### config.mk
export PLATFORM = ihp-sg13g2
export DESIGN_NAME = rv_dm_arbiter
export DESIGN_NICKNAME = d
export VERILOG_FILES = /design/src/rtl/rv_dm_arbiter.sv
export SDC_FILE = /design/constraint.sdc
export NUM_CORES = 1
export LEC_CHECK = 0
export BUFFER_PORTS_ARGS = -buffer_cell sg13g2_buf_1
export CORE_MARGIN = 22
export CORE_UTILIZATION = 40
export CTS_CLUSTER_DIAMETER = 100
export DETAILED_ROUTE_END_ITERATION = 16
export PLACE_DENSITY = 0.7
export SLEW_MARGIN = 20
export SYNTH_ARGS = -nofsm -noshare
export SYNTH_HDL_FRONTEND = slang
export SYNTH_SLANG_ARGS = --single-unit
### constraint.sdc
create_clock -name clk_i -period 2.5 [get_ports clk_i]
set_input_delay 0.125 -clock clk_i [delete_from_list [all_inputs] [get_ports clk_i]]
set_output_delay 0.125 -clock clk_i [all_outputs]
set_load 0.005 [all_outputs]
### src/rtl/rv_dm_arbiter.sv
// Two-port debug-memory arbiter with a timeout on the shared memory port.
// Define URV_DM_ARB_RR_EN for round-robin; the default build is fixed priority.
module rv_dm_arbiter #(
  parameter int unsigned TIMEOUT_CYCLES = 255
) (
  input  logic        clk_i,
  input  logic        rst_n_i,
  input  logic        p0_req_i,
  input  logic        p0_we_i,
  input  logic [31:0] p0_addr_i,
  input  logic [31:0] p0_wdata_i,
  input  logic [3:0]  p0_sel_i,
  output logic        p0_ready_o,
  output logic [31:0] p0_rdata_o,
  output logic        p0_err_o,
  input  logic        p1_req_i,
  input  logic        p1_we_i,
  input  logic [31:0] p1_addr_i,
  input  logic [31:0] p1_wdata_i,
  input  logic [3:0]  p1_sel_i,
  output logic        p1_ready_o,
  output logic [31:0] p1_rdata_o,
  output logic        p1_err_o,
  output logic        mem_req_o,
  output logic        mem_we_o,
  output logic [31:0] mem_addr_o,
  output logic [31:0] mem_wdata_o,
  output logic [3:0]  mem_sel_o,
  input  logic        mem_ack_i,
  input  logic [31:0] mem_rdata_i
);

  typedef enum logic [1:0] {
    IDLE,
    BUSY,
    DONE
  } state_t;

  localparam logic [15:0] CNT_LAST = 16'(TIMEOUT_CYCLES - 1);

  state_t      state;
  logic        owner;
  logic [15:0] cnt;
  logic        gnt;

`ifdef URV_DM_ARB_RR_EN
  logic rr_last;

  // On a tie the port not granted last time wins.
  always_comb begin
    gnt = ~p0_req_i;
    if (p0_req_i && p1_req_i) gnt = ~rr_last;
  end
`else
  always_comb begin
    gnt = ~p0_req_i;
  end
`endif

  always_ff @(posedge clk_i) begin
    if (!rst_n_i) begin
      state       <= IDLE;
      owner       <= 1'b0;
      cnt         <= '0;
      mem_req_o   <= 1'b0;
      mem_we_o    <= 1'b0;
      mem_addr_o  <= '0;
      mem_wdata_o <= '0;
      mem_sel_o   <= '0;
      p0_ready_o  <= 1'b0;
      p1_ready_o  <= 1'b0;
      p0_err_o    <= 1'b0;
      p1_err_o    <= 1'b0;
      p0_rdata_o  <= '0;
      p1_rdata_o  <= '0;
`ifdef URV_DM_ARB_RR_EN
      rr_last     <= 1'b1;
`endif
    end else begin
      p0_ready_o <= 1'b0;
      p1_ready_o <= 1'b0;
      p0_err_o   <= 1'b0;
      p1_err_o   <= 1'b0;
      unique case (state)
        IDLE: begin
          if (p0_req_i || p1_req_i) begin
            owner       <= gnt;
            mem_req_o   <= 1'b1;
            mem_we_o    <= gnt ? p1_we_i    : p0_we_i;
            mem_addr_o  <= gnt ? p1_addr_i  : p0_addr_i;
            mem_wdata_o <= gnt ? p1_wdata_i : p0_wdata_i;
            mem_sel_o   <= gnt ? p1_sel_i   : p0_sel_i;
            cnt         <= '0;
            state       <= BUSY;
`ifdef URV_DM_ARB_RR_EN
            rr_last     <= gnt;
`endif
          end
        end
        BUSY: begin
          // An ack in the limit cycle still completes without error.
          if (mem_ack_i) begin
            mem_req_o <= 1'b0;
            state     <= DONE;
            if (owner) begin
              p1_ready_o <= 1'b1;
              p1_rdata_o <= mem_rdata_i;
            end else begin
              p0_ready_o <= 1'b1;
              p0_rdata_o <= mem_rdata_i;
            end
          end else if (cnt == CNT_LAST) begin
            mem_req_o <= 1'b0;
            state     <= DONE;
            if (owner) begin
              p1_ready_o <= 1'b1;
              p1_err_o   <= 1'b1;
              p1_rdata_o <= '0;
            end else begin
              p0_ready_o <= 1'b1;
              p0_err_o   <= 1'b1;
              p0_rdata_o <= '0;
            end
          end else begin
            cnt <= cnt + 16'd1;
          end
        end
        DONE: begin
          state <= IDLE;
        end
        default: begin
          state <= IDLE;
        end
      endcase
    end
  end

endmodule

==> results.py, run 1 <==
metrics = {
    "status": {
        "run_status": "finished with violations",
        "failing_checks": "fanout limit",
    },
    "logic_synthesis": {
        "ys_types": 38,
        "number_of_warnings_issued_by_yosys": 1,
        "number_of_standard_cells_after_synthesis": 908,
        "syn_std_cell_area_sq_um": 15300,
        "synth_largest_type_area_fraction_pct": 50.3,
        "primary_flip_flop_cell_chosen_by_synthesis_mapping": "dfrbpq_1",
        "synth.top_cells.by_area": "dfrbpq_1 (50%), nor2_1 (10%), mux2_1 (9.0%)",
        "netlist_top_cells_count": "nor2_1 (217), dfrbpq_1 (157), nor3_1 (139)",
        "synth_seq_area_share_pct": 50.3,
        "synth.largest_area_cell": "dfrbpq_1",
        "synthesis.area_per_instance_sq_um": 16.9,
        "cell_with_the_most_instances_after_synthesis": "nor2_1",
        "synth_seq_cells": 157,
    },
    "setup_path": {
        "path_cells": "nand4_1, nor2_2, a21o_2, buf_2, buf_1, a21oi_2",
        "critPathBufInv": 2,
        "crit_path_max_incr_delay_ns": 0.26,
        "arrival_ns": 1.76,
        "r2r_slack_ns": 0.98,
        "end_kind": "register",
        "crit_family": "buffers and inverters",
        "worst_r2r_startpoint": "cnt[3]",
        "setup.worst_path.start_class": "register",
        "cp.required_ns": 2.74,
        "critical_path.max_fanout": 8,
        "r2r_cells": 6,
        "reg2reg_to": "p1_rdata_o[28]",
        "critical-path-slowest-cell": "buf_1",
        "kind_of_critical_path": "register to register",
    },
    "die": {
        "die_y_microns": 240,
        "floorplan.io_pins": 313,
        "fp.dieArea_sq_um": 57400,
        "starting_utilization_of_the_core_area_pct": 40.6,
        "coreArea_sq_um": 37700,
        "fp.dieW_microns": 240,
        "floorplan.rows": 51,
        "tap-cell-count": 0,
    },
    "placed_design": {
        "place_congestion": 0.646,
        "dpl.hpwl_microns": 32500,
        "portBuffers": 312,
        "dpl.cell_count": 1398,
    },
    "drt": {
        "ant_nets": 0,
        "route.metal4.wl_microns": 889,
        "viasPerCell": 5.36,
        "route.final.wire_length_microns": 39300,
        "metal2_length_microns": 19700,
        "detailedRoute.firstPassIterationCount": 5,
        "drt_drc_violations_left": 0,
        "wl_metal3_microns": 18700,
        "wl_per_cell_microns": 27.1,
        "route.vias.total": 7787,
        "iteration_0_drc_count_of_the_detailed_router": 325,
    },
    "sta": {
        "hold-worst-slack_ns": 0.0377,
        "timing.final.hold_violations": 0,
        "max_slew_margin_pct": 88.1,
        "report.final.setup_viol": 0,
        "fin_crit_ns": 1.52,
        "fin_skew_ns": 0.00833,
        "crit_share_post_route_pct": 60.9,
        "final.setup.tns_ns": 0,
        "pins_over_their_fanout_limit": 1,
        "grt_setup_unrepaired": "no",
        "timing.final.max_slew_violations": 0,
        "tightest_slew_ns": 0.298,
        "max_freq_mhz": 657,
    },
    "worst_hold_path": {
        "worst_hold_path_stage_count": 4,
        "hold_path.startpoint": "p0_wdata_i[17]",
        "worstHoldPathType": "input pin to register",
        "hold_end": "mem_wdata_o[17]",
    },
    "global_routing": {
        "grt_util_all_layers_pct": 8.95,
        "number_of_antenna_violations_at_the_first_check_in_global_routing": 0,
        "largest_net_degree_at_the_start_of_global_routing": 17,
        "grt-ovfl-total": 0,
        "grt_pass1_vias": 8147,
        "global_route_wire_length_before_repair_microns": 59000,
    },
    "clock_network": {
        "tritoncts": "built",
        "post_cts_hold_buffer_count": 2,
        "cts.clk_slew.worst_paths_ns": 0.03,
        "ctsRootBufferMaster": "buf_8",
        "clockBufferDepth": 3,
        "worst_skew_pair.late_latency_ns": 0.37,
        "cts.sinks": 157,
        "post_cts_resized": 0,
        "cts_inserted_buffers": 49,
        "clock_tree.htree_level_count": 5,
        "postCtsSetupRepairBufs": 0,
    },
    "cells_and_area": {
        "layout-drive-gt1-share_pct": 7.99,
        "antenna-diode-count": 0,
        "syn_to_final_growth_pct": 31.0,
        "finalNetCount": 1626,
        "layout.cells.non_filler": 1452,
    },
    "pwr": {
        "power.density_nw_per_um2": 353,
        "power.ir.vdd_worst_v": 0.00644,
        "power.static_leakage_nw": 1200,
    },
    "job": {
        "drv.max_cap_violation_count": 0,
    },
}
-- kinds of logic (layout without fill, tap and decap cells) --
family          count (synthesis)  in the layout  synth area share (%)
simple gates                  406            406                  22.1
flops                         157            157                  50.3
compound gates                148            148                  10.7
buf+inv                       117            505                  7.59
mux                            76             76                  9.01
xor+xnor                        3              3                 0.285
other cells                     1            157                0.0474
-- state kept, by name, summed over array words and instances, names as in the netlist --
name         cells
state            2
p1_rdata_o      32
p0_err_o         1
p0_ready_o       1
p1_err_o         1
mem_wdata_o     32
cnt             16
owner            1
p0_rdata_o      32
mem_sel_o        4
mem_we_o         1
p1_ready_o       1
mem_addr_o      32
mem_req_o        1
-- per-stage QoR --
stage | utilization (%) | worst slack, ns | total power [W] | instance area [sq um]
after CTS | 53.2 | 0.951 | 0.00712 | 20000
after detailed placement | 49.1 | 0.768 | 0.00433 | 18500
after global routing | 53.2 | 0.834 | 0.00732 | 20000
after floorplan | - | 1.42 | 0.00408 | 16400
after global placement | 49.1 | 0.837 | 0.00432 | 18500
final | 53.2 | 0.979 | 0.00708 | 20000
-- placed cells by master (no fill, tap or decap), drive strengths merged, types with 3 or more instances in the layout --
cell type and instances:
a21o 3, a21oi 73, and2 7, buf 460, dfrbpq 157, inv 43
mux2 76, nand2 11, nand3 4, nand3b 4, nor2 219, nor3 139
nor4 6, o21ai 71, or3 6, tiehi 157
-- how the worst max path moves through the flow --
stage | start | endpoint | cells past startpoint
3_3_place_gp | p0_req_i | mem_wdata_o[16] | 9
2_1_floorplan | cnt[3] | cnt[15] | 5
3_5_place_dp | p0_req_i | mem_wdata_o[20] | 9
6_report | cnt[3] | p1_rdata_o[28] | 6
5_1_grt | state[1] | mem_wdata_o[6] | 7
4_1_cts | cnt[10] | p1_rdata_o[28] | 6
-- cell type report --
class	instances	area, sq um
tie cells	157	1140
clock inverters	3	16.3
repair buffers	413	3030
clock buffers	49	1500
fillers	2141	17600
flip-flops and latches	157	7690
inverters	40	218
multi-input cells	633	6440
-- layer usage --
metal | up-vias | GRT usage, % | part of all wire [%]
Metal2 | 3527 | 21.3 | 50
Metal4 | 0 | 0.0456 | 2.3
Metal1 | 4121 | - | -
Metal5 | - | 0 | 0
Metal3 | 139 | 15.1 | 48
-- worst register-to-register path, stage by stage, from the launching register on --
cell	delay (ns)
dfrbpq_1	0.22
nand4_1	0.23
nor2_2	0.17
a21o_2	0.22
buf_2	0.18
buf_1	0.26
a21oi_2	0.11
-- power by group --
group	internal, W	switching, W
sequential	0.00360	0.0000535
clock	0.00190	0.000863
combinational	0.000263	0.000402
total	0.00576	0.00132
Power figures use the tool's default switching activity.
==> run 2: changes to the inputs <==
Clock period 2.5 ns to 1.45 ns, I/O delays scaled along.
==> run 2 against run 1 <==
The run still ends with fanout limit unresolved. Global-route usage increased by 1.0 points. Non-clock buffer count rose by 117. Combinational power increased by 120%. Design area rose by 9.3%. Worst setup slack lost 0.84 ns. Register-to-register slack lost 0.84 ns. Maximum frequency grew 16%. Critical path depth is the same. Critical path type unchanged. Critical endpoint unchanged. Highest routed layer unchanged.
==> results.py, run 2 (synthesized netlist as in run 1, its figures left out) <==
metrics = {
    "clock_network": {
        "clock_tree.htree_level_count": 5,
        "cts_inserted_buffers": 49,
        "post_cts_resized": 0,
        "clockBufferDepth": 3,
        "cts.sinks": 157,
        "worst_skew_pair.late_latency_ns": 0.37,
        "tritoncts": "built",
        "ctsRootBufferMaster": "buf_8",
        "cts.clk_slew.worst_paths_ns": 0.03,
    },
    "drt": {
        "detailedRoute.firstPassIterationCount": 4,
        "route.vias.total": 8614,
        "wl_metal3_microns": 19800,
        "iteration_0_drc_count_of_the_detailed_router": 491,
        "route.metal4.wl_microns": 1350,
        "route.final.wire_length_microns": 43700,
        "viasPerCell": 5.49,
        "ant_nets": 0,
        "metal2_length_microns": 22500,
        "wl_per_cell_microns": 27.8,
        "drt_drc_violations_left": 0,
    },
    "die": {
        "floorplan.rows": 51,
        "tap-cell-count": 0,
        "floorplan.io_pins": 313,
        "fp.dieArea_sq_um": 57400,
        "starting_utilization_of_the_core_area_pct": 40.6,
        "coreArea_sq_um": 37700,
        "die_y_microns": 240,
        "fp.dieW_microns": 240,
    },
    "sta": {
        "timing.final.hold_violations": 0,
        "tightest_slew_ns": 0.307,
        "grt_setup_unrepaired": "no",
        "pins_over_their_fanout_limit": 1,
        "final.setup.tns_ns": 0,
        "max_freq_mhz": 762,
        "hold-worst-slack_ns": 0.0223,
        "crit_share_post_route_pct": 90.5,
        "fin_crit_ns": 1.31,
        "max_slew_margin_pct": 87.7,
        "fin_skew_ns": 0.00603,
        "report.final.setup_viol": 0,
        "timing.final.max_slew_violations": 0,
    },
    "pwr": {
        "pwr-share-comb_pct": 11.5,
        "cell_internal_pwr_w": 0.0101,
        "power.density_nw_per_um2": 569,
        "power.clock.fraction_pct": 38.1,
        "seq_power_share_pct": 50.5,
        "power.static_leakage_nw": 1140,
        "finalPower_w": 0.0125,
        "power.ir.vdd_worst_v": 0.0116,
        "p_switching_w": 0.00233,
        "swShare_pct": 18.7,
    },
    "worst_hold_path": {
        "worstHoldPathType": "input pin to register",
        "worst_hold_path_stage_count": 4,
    },
    "setup_path": {
        "r2r_cells": 6,
        "setup.worst_path.start_class": "register",
        "cp.required_ns": 1.70,
        "critical_path.max_fanout": 8,
        "kind_of_critical_path": "register to register",
        "arrival_ns": 1.56,
        "end_kind": "register",
    },
    "cells_and_area": {
        "layout.cells.most_common": "buf_1",
        "syn_to_final_growth_pct": 43.1,
        "layout-drive-gt1-share_pct": 8.41,
        "finalNetCount": 1743,
        "layout.cells.most_common_list": "buf_1 (405), nor2_1 (217), dfrbpq_1 (157), tiehi (157), nor3_1 (139)",
        "layout.cell_area.non_filler_sq_um": 21900,
        "layout.filler_cells": 1971,
        "final_core_util_pct": 58.1,
        "antenna-diode-count": 0,
    },
    "global_routing": {
        "grt-ovfl-total": 0,
        "grt_pass1_vias": 8737,
        "largest_net_degree_at_the_start_of_global_routing": 17,
        "global_route_wire_length_before_repair_microns": 65400,
        "grt_util_all_layers_pct": 9.99,
        "number_of_antenna_violations_at_the_first_check_in_global_routing": 0,
    },
    "placed_design": {
        "dpl.hpwl_microns": 32200,
        "place_congestion": 0.641,
        "placedInstanceArea_sq_um": 18700,
        "portBuffers": 312,
    },
    "status": {
        "failing_checks": "fanout limit",
        "run_status": "finished with violations",
    },
    "job": {
        "drv.max_cap_violation_count": 0,
    },
}
run 2: path summary, 6_finish.rpt:
kind,to,from,slack [ns]
min reg2reg,mem_addr_o[25],mem_addr_o[25],0.31
min,mem_wdata_o[12],p0_wdata_i[12],0.02
max,p1_rdata_o[28],cnt[3],0.14
max reg2reg,p1_rdata_o[28],cnt[3],0.14
run 2: cell type report:
class,count,area (sq um),share of cell area [%]
clock buffer,49,1500,6.87
timing repair buffer,530,4890,22.3
clock inverter,3,16.3,0.0746
inverter,40,218,0.994
tie,157,1140,5.20
sequential,157,7690,35.1
multi-input combinational,633,6440,29.4
run 2: routing by layer:
metal	up-vias	global-route usage [%]	part of all wire, %
Metal1	4357	-	-
Metal2	4047	24.8	52
Metal3	210	15.9	45
Metal4	0	0.243	3.1
Metal5	-	0	0
run 2: critical path: stages, from the launching register on:
cell and delay, ns:
dfrbpq_1 0.22, nand4_1 0.24, nor2_2 0.16, a21o_2 0.21, buf_2 0.19, buf_8 0.13
a21oi_2 0.06
run 2: power by group through the flow:
stage	Combinational [W]	Sequential, W	Clock (W)
global placement	0.00116	0.00632	0
finish	0.00143	0.00629	0.00475
floorplan	0.000710	0.00632	0
CTS	0.00138	0.00629	0.00480
global route	0.00156	0.00630	0.00500
detailed placement	0.00117	0.00633	0
run 2: what timing repair did:
item,CTS,global route
setup buffers,0,0
hold buffers,103,0
endpoints found under the hold margin,62,0
run 2: stage by stage:
step                      worst slack, ns  cells
final                               0.138   1569
after global routing              0.00718   1569
after CTS                           0.138   1569
after detailed placement            0.142   1414
after global placement              0.165   1413
after floorplan                     0.373   1064
